## config.mk

```make
export PLATFORM = ihp-sg13g2
export DESIGN_NAME = alu_cmd_sequencer
export DESIGN_NICKNAME = d
export VERILOG_FILES = /design/src/rtl/alu_pkg.sv /design/src/rtl/alu_rsp_mask.sv /design/src/rtl/alu_cmd_sequencer.sv
export SDC_FILE = /design/constraint.sdc
export NUM_CORES = 1
export LEC_CHECK = 0
export ABC_AREA = 1
export BUFFER_PORTS_ARGS = -buffer_cell sg13g2_buf_2
export CORE_MARGIN = 20
export CORE_UTILIZATION = 53
export CTS_BUF_LIST = sg13g2_buf_8 sg13g2_buf_16
export CTS_CLUSTER_DIAMETER = 30
export DETAILED_ROUTE_END_ITERATION = 10
export PLACE_DENSITY_LB_ADDON = 0.2
export SLEW_MARGIN = 20
export SYNTH_ARGS = -nofsm -noshare
export SYNTH_HDL_FRONTEND = slang
export SYNTH_SLANG_ARGS = --single-unit
export TNS_END_PERCENT = 10
```

## constraint.sdc

```tcl
create_clock -name clk -period 2.1 [get_ports clk]
set_input_delay 0.21 -clock clk [delete_from_list [all_inputs] [get_ports clk]]
set_output_delay 0.21 -clock clk [all_outputs]
set_load 0.03 [all_outputs]
```

## src/rtl/alu_pkg.sv

```systemverilog
// Shared definitions for the ALU command sequencer slice.
//   - opcode codes understood by the external ALU
//   - OP_IDLE: code parked on alu_op after reset (an illegal op)
//   - sequencer state encoding
package alu_pkg;

  localparam logic [3:0] OP_ADD  = 4'd0;
  localparam logic [3:0] OP_SUB  = 4'd1;
  localparam logic [3:0] OP_SHL  = 4'd2;
  localparam logic [3:0] OP_SHR  = 4'd3;
  localparam logic [3:0] OP_EQ   = 4'd4;
  localparam logic [3:0] OP_LT   = 4'd5;
  localparam logic [3:0] OP_GT   = 4'd6;
  localparam logic [3:0] OP_IDLE = 4'hF;

  typedef enum logic [1:0] {
    IDLE = 2'd0,
    EXEC = 2'd1,
    RESP = 2'd2
  } state_t;

endpackage

```

## src/rtl/alu_rsp_mask.sv

```systemverilog
// Per-opcode result mask. Combinational.
// Ports:
//   op                         opcode the ALU is executing
//   alu_o/of_und/err/zero      raw ALU outputs
//   m_o/m_of_und/m_err/m_zero  masked fields; anything not meaningful for
//                              the opcode is forced to 0
module alu_rsp_mask
  import alu_pkg::*;
#(
  parameter int WIDTH = 8
) (
  input  logic [3:0]       op,
  input  logic [WIDTH-1:0] alu_o,
  input  logic             alu_of_und,
  input  logic             alu_err,
  input  logic             alu_zero,
  output logic [WIDTH-1:0] m_o,
  output logic             m_of_und,
  output logic             m_err,
  output logic             m_zero
);

  always_comb begin
    m_o      = '0;
    m_of_und = 1'b0;
    m_err    = 1'b0;
    m_zero   = 1'b0;
    case (op)
      OP_ADD, OP_SUB: begin
        m_o      = alu_o;
        m_of_und = alu_of_und;
      end
      OP_SHL:              m_of_und = alu_of_und;
      OP_SHR:              m_o      = alu_o;
      OP_EQ, OP_LT, OP_GT: m_zero   = alu_zero;
      // Illegal opcodes always report an error, whatever the ALU says.
      default:             m_err    = 1'b1;
    endcase
  end

  // The ALU's own err flag is redundant given the opcode decode above.
  logic unused_err;
  assign unused_err = alu_err;

endmodule

```

## src/rtl/alu_cmd_sequencer.sv

```systemverilog
// Initiator for a combinational ALU: takes tagged commands on a valid/ready
// stream, registers A/B/Op into the ALU, waits one settle cycle, captures
// the masked result and returns it with the tag on a valid/ready stream.
// Ports:
//   clk, rst                  clock, synchronous active-high reset
//   cmd_valid/ready, cmd_*    command stream (op, a, b, tag)
//   alu_a/b/op                registered operands/opcode to the ALU
//   alu_o/of_und/err/zero     ALU outputs
//   rsp_valid/ready, rsp_*    response stream (masked result + tag)
//   cmd_count, err_count      saturating status counters
module alu_cmd_sequencer
  import alu_pkg::*;
#(
  parameter int WIDTH = 8,
  parameter int TAG_W = 4,
  parameter int CNT_W = 16
) (
  input  logic             clk,
  input  logic             rst,
  input  logic             cmd_valid,
  output logic             cmd_ready,
  input  logic [3:0]       cmd_op,
  input  logic [WIDTH-1:0] cmd_a,
  input  logic [WIDTH-1:0] cmd_b,
  input  logic [TAG_W-1:0] cmd_tag,
  output logic [WIDTH-1:0] alu_a,
  output logic [WIDTH-1:0] alu_b,
  output logic [3:0]       alu_op,
  input  logic [WIDTH-1:0] alu_o,
  input  logic             alu_of_und,
  input  logic             alu_err,
  input  logic             alu_zero,
  output logic             rsp_valid,
  input  logic             rsp_ready,
  output logic [WIDTH-1:0] rsp_o,
  output logic             rsp_of_und,
  output logic             rsp_err,
  output logic             rsp_zero,
  output logic [TAG_W-1:0] rsp_tag,
  output logic [CNT_W-1:0] cmd_count,
  output logic [CNT_W-1:0] err_count
);

  state_t           state, state_nxt;
  logic             accept, capture;
  logic [TAG_W-1:0] tag_q;
  logic [WIDTH-1:0] m_o;
  logic             m_of_und, m_err, m_zero;

  // State register
  always_ff @(posedge clk) begin
    if (rst) state <= IDLE;
    else     state <= state_nxt;
  end

  // Next state
  always_comb begin
    state_nxt = state;
    case (state)
      IDLE:    if (cmd_valid) state_nxt = EXEC;
      EXEC:    state_nxt = RESP;
      RESP:    if (rsp_ready) state_nxt = cmd_valid ? EXEC : IDLE;
      default: state_nxt = IDLE;
    endcase
  end

  // Outputs: in RESP a new command rides on the response handshake edge.
  always_comb begin
    cmd_ready = 1'b0;
    case (state)
      IDLE:    cmd_ready = 1'b1;
      RESP:    cmd_ready = rsp_ready;
      default: cmd_ready = 1'b0;
    endcase
    accept  = cmd_valid & cmd_ready;
    capture = (state == EXEC);
  end

  // The mask keys off the registered opcode, i.e. what the ALU is running.
  alu_rsp_mask #(.WIDTH(WIDTH)) u_mask (
    .op         (alu_op),
    .alu_o      (alu_o),
    .alu_of_und (alu_of_und),
    .alu_err    (alu_err),
    .alu_zero   (alu_zero),
    .m_o        (m_o),
    .m_of_und   (m_of_und),
    .m_err      (m_err),
    .m_zero     (m_zero)
  );

  always_ff @(posedge clk) begin
    if (rst) begin
      alu_a      <= '0;
      alu_b      <= '0;
      alu_op     <= OP_IDLE;
      tag_q      <= '0;
      rsp_valid  <= 1'b0;
      rsp_o      <= '0;
      rsp_of_und <= 1'b0;
      rsp_err    <= 1'b0;
      rsp_zero   <= 1'b0;
      rsp_tag    <= '0;
      cmd_count  <= '0;
      err_count  <= '0;
    end else begin
      if (accept) begin
        alu_a  <= cmd_a;
        alu_b  <= cmd_b;
        alu_op <= cmd_op;
        tag_q  <= cmd_tag;
        if (cmd_count != '1) cmd_count <= cmd_count + CNT_W'(1);
      end
      if (capture) begin
        rsp_valid  <= 1'b1;
        rsp_o      <= m_o;
        rsp_of_und <= m_of_und;
        rsp_err    <= m_err;
        rsp_zero   <= m_zero;
        rsp_tag    <= tag_q;
        if (m_err && err_count != '1) err_count <= err_count + CNT_W'(1);
      end else if (state == RESP && rsp_ready) begin
        rsp_valid <= 1'b0;
      end
    end
  end

endmodule

```

# Yosys cells after proc, flatten, opt, wreduce, memory -nomap -nowiden

Index checks and enable logic that the tools add are counted.
Widths: inputs -> output; s select.

Add/sub/neg operators: 2
$mul: 0
Divide/modulo/power cells: 0
Order comparisons: 0
Equality and inequality tests: 12
Shift operators: 0
Muxes and demuxes: 11
Bitwise operators: 1
Reductions and logical operators: 12

Operator list:

| operator              | count |
|---|---|
| $add 16x1->16 const B | 2 |
| $ne 16x16->1 const B  | 2 |
| $eq 4x3->1 const B    | 3 |
| $reduce_or 3->1       | 3 |
| $eq 4x2->1 const B    | 2 |
| $mux 8                | 1 |
| $reduce_or 7->1       | 1 |
| $mux 1                | 6 |
| $pmux 2 s3            | 1 |
| $reduce_and 2->1      | 3 |
| $eq 4x1->1 const B    | 1 |
| $logic_not 4->1       | 1 |
| $mux 2                | 2 |
| $ne 2x2->1 const B    | 2 |
| $eq 2x1->1 const B    | 1 |
| $eq 2x2->1 const B    | 1 |
| $logic_and 1x1->1     | 2 |
| $logic_not 2->1       | 1 |
| $pmux 1 s2            | 1 |
| $reduce_bool 2->1     | 1 |
| $and 1x1->1           | 1 |

Flip-flop bits (word level): 74
Latch bits: 0
RAM bits: 0
ROM bits: 0
Bits of input ports: 39
Output and inout port bits: 69
Word-level logic and storage cells: 51
Memories kept: 0

# Depth between registers and ports, before layout

Gate-level depths: netlist of the first run.

Depth after elaboration: 5
Mapped depth: 16
Mapped depth without buffers: 15

# Modules after synthesis

Synthesis of the first run repeated with hierarchy kept, for this count alone.

Cell total of the unflattened synthesis: 422
Area total of the unflattened synthesis: 6513.7 µm²

Modules (own cells, without submodules):

| module            | instances | cells an instance | area an instance (µm²) | sequential area each (µm²) |
|---|---|---|---|---|
| alu_cmd_sequencer | 1         | 401               | 6339.5                 | 3625.2 |
| alu_rsp_mask      | 1         | 21                | 174.2                  | 0.0 |

# Worst setup path after synthesis of the first run

No wires, ideal clock.

Kind: register to register
Start: register cmd_count[0]
End: register cmd_count[9]
Setup time: 0.118 ns
Arrival time: 1.650 ns
Required time: 1.982 ns
Path slack: 0.332 ns
Stages on the path, launching flop included: 13
Buffers on the path: 1
Period minus slack after synthesis: 1.768 ns
Path through: dfrbpq_1 nand2_2 nor3_2 nand4_1 nor3_2 nand4_1 nor3_2 nand3_1 buf_4 nand2_2 inv_8 nor2_2 nor2_2

Cells in the longest elaborated chain, start to end: 2
Elaborated cells between the ends (all ways): 3
Classes of those cells: add/sub: 1; eq/ne: 1; reduce/logical: 1

RTL lines:

| item                                                                  | line                     | source |
|---|---|---|
| start: declaration                                                    | alu_cmd_sequencer.sv:40  | `output logic [CNT_W-1:0] cmd_count,` |
| start signal: assignment                                              | alu_cmd_sequencer.sv:112 | `if (cmd_count != '1) cmd_count <= cmd_count + CNT_W'(1);` |
| parallel branches: the longest is 2 deep, another holds $add 16x1->16 | --                       |  |

Parallel ways; which one is timed is not known.
A chain may end at the register's enable or synchronous reset.

# Final worst setup path of the first run

Start: register cmd_count[0]
End: register cmd_count[5]

The elaborated chain is that of the path after synthesis.

==> implementation parameters, run 1 <==
Parameter                              Value

Outcome
  Status    finished with violations
  Failing checks    fanout limit

Route
  Routed wire length per instance    21.5 um
  Via count normalized by instance count    5.08
  Final WL    13400 um
  Number of DRC markers after the initial detailed-route iteration    193
  Detailed-route via count    3177
  ANT nets after route    0
  Post-route DRC    0
  Pre-Repair DR Iteration Count    4

CTS
  Clock tree from TritonCTS    built
  Number of buffers added by the clock tree synthesis step    17
  Total clock sinks    74
  Cell chosen for the clock root    buf_8
  Number of buffers inserted for hold repair after clock tree synthesis    0
  Deepest level of the CTS H-tree    4
  Clock-pin transition on the worst setup and hold timing paths    0.03 ns
  Source-to-sink clock delay at the later pin of the worst-skew pair    0.29 ns
  Maximum root-to-sink buffer count    2

Placed design
  Placed wire-length estimate after detailed placement    10300 um
  Count of buffers from port buffering    106
  Area after detailed placement    8090 um^2
  Last weighted congestion value of the routability-driven placer    0.537

Die
  Die ar.    23000 um^2
  Width of the die    152 um
  Site row count    28
  Core footprint    11800 um^2
  Tapcell count    0
  Number of ports placed on the die boundary    108
  DIE HEIGHT    152 um
  Initial core utilization    55.9%

Worst setup path
  Logic depth of the worst register-to-register path    13
  Path type of the worst setup path    flop to flop
  Worst R2R Setup Slack    0.11 ns
  R2R Path Start    cmd_count[0]
  Critical Path Sink Type    flop
  Highest-delay cell along the critical path    dfrbpq_1
  Worst setup path startpoint    cmd_count[0]
  Cell mode on critical path    nor3_2
  Ordered list of cells on the worst path    nand2_2 > nor3_2 > nand4_1 > buf_2 > nor3_2 > nand4_1 > nor3_2 > nand3_1 > nand2_2 > inv_8 > buf_1 > nor2_2 > nor2_2
  Worst path buffer plus inverter count    3
  Critical Path Max Stage Delay    0.25 ns
  Worst path required time    2.28 ns
  Critical path startpoint category    flop
  R2R Path End    cmd_count[5]
  Arrival time worst endpoint    2.17 ns
  Family with the most delay on the worst path    simple AND/OR/NAND/NOR gates
  Maximum fanout along the worst path    7

STA
  Maximum clock frequency    503 MHz
  Worst-margin pin slew    0.433 ns
  Number of failing setup endpoints in the final timing report    0
  Number of max-fanout violations in the final report    1
  Number of slew-limit violations in the final report    0
  Maximum clock skew at final layout    0.00584 ns
  Shortest clock period the worst path allows after layout    1.99 ns
  Final period utilization    94.7%
  Hold violation total from the final report    0
  Max-slew headroom at the worst pin    82.7%

Pwr
  Static power due to leakage    238 nW
  Final Power    0.00391 W
  VDD IR max    3.94 mV
  Cell Pwr Density    438 nW/um^2

Synth
  Dominant cell type by area after synthesis    dfrbpq_1
  Post-synthesis mux area share    0%
  Number of distinct standard cells referenced by the synthesized netlist    27
  Xor/xnor cell area share of the yosys netlist    3.52%
  Post-synthesis simple-gate area fraction    20.5%
  Combinational family with the most area after synthesis    simple AND/OR/NAND/NOR gates
  Most area-consuming cells after synthesis    dfrbpq_1 55%, a21oi_1 7.8%, nand3_1 5.0%, o21ai_1 5.0%, nand2_1 4.7%
  Ys Warns    1
  Fraction of post-synthesis cell area in the top cell type by area    55.0%
  Synthesized area per cell    16.0 um^2
  Syn Inst Count    411
  Sequential fraction of the synthesis area    55.0%
  Synthesized-area fraction occupied by ao, oa, aoi and oai cells    13.7%
  Flops & latches, synth    74
  Cell area after synthesis    6590 um^2

Finish
  Commonest non-fill, non-tap cells in the layout    108 x buf_2, 74 x dfrbpq_1, 74 x tiehi
  Finished Core Util    75.8%
  Final std cell area, no fill    8930 um^2
  NumNets Final    660
  Diode insertion count for antenna repair    0
  Share of final-layout standard cells stronger than drive strength 1    26.2%
  Leading cell type in the layout, fill and taps excluded    buf_2
  Area growth, synth to finish    35.5%

Global routing
  GRT Util Overall    7.90%
  Leftover overflow at the end of global routing    0
  Largest net degree at the start of global routing    17
  Wire length of the first global-routing pass    20700 um
  Via count of the first global-routing pass    3202
  Antenna violations before repair    0

Min path
  Hold path depth    2
  Start point of the worst min-delay path    rst
  Worst hold path type    input port to flop
  Worst Hold Path EP    rsp_err

Run
  Number of maximum-capacitance violations    0
==> stage by stage <==
stage          setup TNS [ns]  hold slack (ns)  setup WS (ns)  cells
2_1_floorplan               0            0.269          0.332    484
3_3_place_gp                0            0.274          0.170    596
3_5_place_dp                0            0.278          0.105    596
4_1_cts                     0           0.0710         0.0964    619
5_1_grt                -0.236           0.0642        -0.0626    625
6_report                    0           0.0839          0.112    625
==> logic make-up after synthesis <==
| group | Yosys count |
|---|---|
| other | 1 |
| and+or+nand+nor | 153 |
| xor gates and xnor gates | 16 |
| DFF | 74 |
| buffers and inverters | 70 |
| AOI/OAI and AO/OA | 97 |
==> what timing repair did <==
item | CTS | global route
gates resized for setup | 0 | 4
endpoints found under the setup margin | 0 | 15
setup buffers | 0 | 6
==> registers in the layout, indices dropped and copies added (netlist names) <==
name,count
alu_a,8
alu_b,8
alu_op,4
cmd_count,16
err_count,16
rsp_err,1
rsp_o,8
rsp_of_und,1
rsp_tag,4
rsp_valid,1
rsp_zero,1
state,2
tag_q,4
==> per-layer routing <==
| layer | wire length, um | track usage [%] | vias up | part of all wire [%] |
|---|---|---|---|---|
| Metal2 | 8110 | 21.9 | 1359 | 60 |
| Metal1 | - | - | 1759 | - |
| Metal5 | 0 | 0 | - | 0 |
| Metal4 | 280 | 0.178 | 0 | 2.1 |
| Metal3 | 5040 | 10.9 | 59 | 38 |
==> cell usage after synthesis <==
cell type,count
nor2_2,16
nor2b_1,4
o21ai_1,36
buf_4,2
nor3_1,7
inv_8,1
xnor2_1,13
inv_1,44
xor2_1,3
nor2_1,23
buf_1,18
nand4_1,4
dfrbpq_1,74
a21oi_1,57
nand3_1,36
nor2b_2,1
tiehi,1
inv_2,2
and2_1,2
nand2_2,9
and3_1,2
nor3_2,3
nand2_1,43
nand2b_1,3
buf_8,1
a21oi_2,4
buf_2,2
==> power breakdown <==
part	internal [W]	switching, W	total (W)
Combinational	0.0000984	0.000191	0.000289
Clock	0.00115	0.000467	0.00161
Sequential	0.00198	0.0000286	0.00201
==> worst max-delay path by stage <==
stage,end,depth (start not counted)
after global routing,cmd_count[5],13
final,cmd_count[5],13
after detailed placement,cmd_count[5],12
after floorplan,cmd_count[9],12
after global placement,cmd_count[7],12
after CTS,cmd_count[5],12
==> final cells by class <==
cell class / count / area [um^2]
sequential: 74 / 3630
fill: 533 / 2850
multi-input combinational: 266 / 2500
timing repair buffer: 141 / 1220
clock buffer: 17 / 749
tie: 74 / 537
inverter: 47 / 272
clock inverter: 6 / 32.7
Power figures use the tool's default switching activity.
==> run 2: changes to the inputs <==
Settings changed: ABC_AREA 1 to default, CORE_UTILIZATION 53 to 52.
==> implementation parameters, run 2 <==
Parameter                              Value

Synth
  Syn Inst Count    359 (was 411)
  Count leader, synth    dfrbpq_1 (unchanged)
  Cell area after synthesis    6220 um^2 (was 6590 um^2)
  Post-synth top cells    74 x dfrbpq_1, 65 x nand2_1, 43 x a21oi_1 (was 74 x dfrbpq_1, 57 x a21oi_1, 44 x inv_1)
  Top_reg_cell synth    dfrbpq_1 (unchanged)
  Most area-consuming cells after synthesis    dfrbpq_1 58%, nand2_1 7.6%, a21oi_1 6.3%, nor2_1 3.6%, nand3_1 2.8% (was dfrbpq_1 55%, a21oi_1 7.8%, nand3_1 5.0%, o21ai_1 5.0%, nand2_1 4.7%)
  Number of distinct standard cells referenced by the synthesized netlist    34 (was 27)
  Dominant cell type by area after synthesis    dfrbpq_1 (unchanged)
  Ys Warns    1 (unchanged)
  Fraction of post-synthesis cell area in the top cell type by area    58.3% (was 55.0%)
  Sequential fraction of the synthesis area    58.3% (was 55.0%)
  Synthesized area per cell    17.3 um^2 (was 16.0 um^2)
  Flops & latches, synth    74 (unchanged)

Global routing
  GRT Util Overall    8.16% (was 7.90%)
  Via count of the first global-routing pass    2992 (was 3202)
  Leftover overflow at the end of global routing    0 (unchanged)
  Antenna violations before repair    0 (unchanged)
  Wire length of the first global-routing pass    20000 um (was 20700 um)
  Largest net degree at the start of global routing    17 (unchanged)

CTS
  Cell chosen for the clock root    buf_8 (unchanged)
  Number of buffers added by the clock tree synthesis step    17 (unchanged)
  Number of buffers inserted for hold repair after clock tree synthesis    0 (unchanged)
  Maximum root-to-sink buffer count    2 (unchanged)
  Clock tree from TritonCTS    built (unchanged)
  Post-cts gate resize count    0 (unchanged)
  Setup Buffers After CTS    0 (unchanged)
  Total clock sinks    74 (unchanged)
  Clock-pin transition on the worst setup and hold timing paths    0.03 ns (about the same)
  Deepest level of the CTS H-tree    4 (unchanged)
  Source-to-sink clock delay at the later pin of the worst-skew pair    0.29 ns (about the same)

Route
  Wl on Metal2    7850 um (was 8110 um)
  Final WL    13100 um (was 13400 um)
  Pre-Repair DR Iteration Count    4 (unchanged)
  Metal3 routed wirelength    4990 um (was 5040 um)
  DR WL Metal4    258 um (was 280 um)
  ANT nets after route    0 (unchanged)
  Number of DRC markers after the initial detailed-route iteration    150 (was 193)
  Detailed-route via count    3032 (was 3177)
  Routed wire length per instance    23.1 um (was 21.5 um)
  Post-route DRC    0 (unchanged)
  Via count normalized by instance count    5.36 (was 5.08)

STA
  Number of failing setup endpoints in the final timing report    0 (unchanged)
  Maximum clock frequency    738 MHz (was 503 MHz)
  Number of slew-limit violations in the final report    0 (unchanged)
  Final period utilization    64.5% (was 94.7%)
  PnR worst setup slack    0.745 ns (was 0.112 ns)
  Number of max-fanout violations in the final report    1 (unchanged)
  Setup TNS    0 ns (unchanged)
  Worst-margin pin slew    0.410 ns (was 0.433 ns)
  Unrepaired setup endpoints after global routing    no
  Shortest clock period the worst path allows after layout    1.36 ns (was 1.99 ns)
  Max-slew headroom at the worst pin    83.7% (was 82.7%)
  Hold violation total from the final report    0 (unchanged)
  Maximum clock skew at final layout    0.00382 ns (was 0.00584 ns)

Placed design
  Count of buffers from port buffering    106 (unchanged)
  Last weighted congestion value of the routability-driven placer    0.514 (was 0.537)
  Placed wire-length estimate after detailed placement    10200 um (was 10300 um)
  Pre-CTS setup slack    0.760 ns (was 0.105 ns)

Finish
  Finished Core Util    74.0% (was 75.8%)
  Commonest non-fill, non-tap cells in the layout    107 x buf_2, 74 x dfrbpq_1, 74 x tiehi (was 108 x buf_2, 74 x dfrbpq_1, 74 x tiehi)
  Leading cell type in the layout, fill and taps excluded    buf_2 (unchanged)
  Largest registers in the final layout    cmd_count x16, err_count x16 (unchanged)
  NumNets Final    601 (was 660)
  Diode insertion count for antenna repair    0 (unchanged)
  Share of final-layout standard cells stronger than drive strength 1    23.9% (was 26.2%)
  Area growth, synth to finish    37.1% (was 35.5%)

Min path
  Worst hold path type    input port to flop (unchanged)

Die
  Site row count    28 (unchanged)
  Initial core utilization    54.0% (was 55.9%)
  DIE HEIGHT    149 um (was 152 um)
  Width of the die    149 um (was 152 um)
  Number of ports placed on the die boundary    108 (unchanged)
  Core footprint    11500 um^2 (was 11800 um^2)
  Tapcell count    0 (unchanged)
  Die ar.    22300 um^2 (was 23000 um^2)

Worst setup path
  Worst path required time    2.26 ns (was 2.28 ns)
  Worst R2R Setup Slack    0.74 ns (was 0.11 ns)
  Logic depth of the worst register-to-register path    4 (was 13)
  Path type of the worst setup path    flop to flop (unchanged)
  Critical Path End    cmd_count[0] (was cmd_count[5])
  Maximum fanout along the worst path    8 (was 7)
  Critical path startpoint category    flop (unchanged)
  Worst setup path startpoint    cmd_count[6] (was cmd_count[0])
  Arrival time worst endpoint    1.51 ns (was 2.17 ns)
  Critical Path Sink Type    flop (unchanged)
  R2R Path End    cmd_count[0] (was cmd_count[5])
  R2R Path Start    cmd_count[6] (was cmd_count[0])

Outcome
  Failing checks    fanout limit (unchanged)
  Status    finished with violations (unchanged)

Pwr
  Cell Pwr Density    442 nW/um^2 (was 438 nW/um^2)
  VDD IR max    5.23 mV (was 3.94 mV)
  Static power due to leakage    241 nW (was 238 nW)

Run
  Number of maximum-capacitance violations    0 (unchanged)
## run 2: changes by cell type in the layout (fill, tap and decap cells not counted), moves of 7 or more
cell,delta
inv_1,-33
o21ai_1,-29
nand2_1,+23
nand3_1,-17
nor2_2,-16
a21oi_1,-14
buf_1,-13
nand2_2,-10
a22oi_1,+9
nor2_1,+9
nor2b_1,+9
nor4_1,+7
xnor2_1,-7
## run 2: critical path, cell delays in order, from the launching register on
cell and delay, ns:
dfrbpq_1 0.23, nand4_1 0.39, nor4_1 0.39, nor2_1 0.10
a21oi_1 0.11
## run 2: area by class of cell
cell class | count | area (um^2)
flip-flops and latches | 74 | 3630
fillers | 530 | 3000
multi-input cells | 257 | 2410
repair buffers | 127 | 1120
clock buffers | 17 | 749
tie cells | 74 | 537
inverters | 11 | 59.9
clock inverters | 6 | 32.7
## run 2: cells by family (layout without fill, tap and decap cells)
logic type,after synthesis,count (layout),synth area share (%)
AO/OA/AOI/OAI,65,65,10.2
XOR/XNOR,7,7,1.63
buffers and inverters,27,161,2.89
flip-flops,74,74,58.3
multiplexers,4,4,1.17
other,1,74,0.117
AND/OR/NAND/NOR,181,181,25.7
## run 2: power by group
group,internal (W),total (W),switching (W)
Clock,0.00115,0.00161,0.000466
Combinational,0.0000644,0.000189,0.000124
Sequential,0.00195,0.00197,0.0000202
Total,0.00316,0.00377,0.000610
## run 2: routing by layer
| layer | part of all wire (%) | vias to the layer above | global-route usage, % |
|---|---|---|---|
| Metal2 | 60 | 1336 | 23.2 |
| Metal5 | 0 | - | 0 |
| Metal4 | 2.0 | 0 | 0.147 |
| Metal1 | - | 1642 | - |
| Metal3 | 38 | 54 | 10.9 |
## run 2: worst min-delay path by stage
stage                     startpoint            end  depth (start not counted)
after global routing             rst  err_count[12]                          2
after detailed placement    tag_q[3]     rsp_tag[3]                          2
after global placement      tag_q[2]     rsp_tag[2]                          2
after CTS                  rsp_ready      rsp_valid                          2
final                            rst  err_count[12]                          2
after floorplan             tag_q[0]     rsp_tag[0]                          2
## run 2: stage by stage
| step | area, um^2 | power [W] | std cells | hold slack (ns) |
|---|---|---|---|---|
| finish | 8530 | 0.00377 | 566 | 0.0710 |
| CTS | 8530 | 0.00379 | 566 | 0.0671 |
| global placement | 7750 | 0.00217 | 543 | 0.278 |
| detailed placement | 7750 | 0.00217 | 543 | 0.287 |
| global route | 8530 | 0.00387 | 566 | 0.0641 |
| floorplan | 6750 | 0.00209 | 432 | 0.273 |
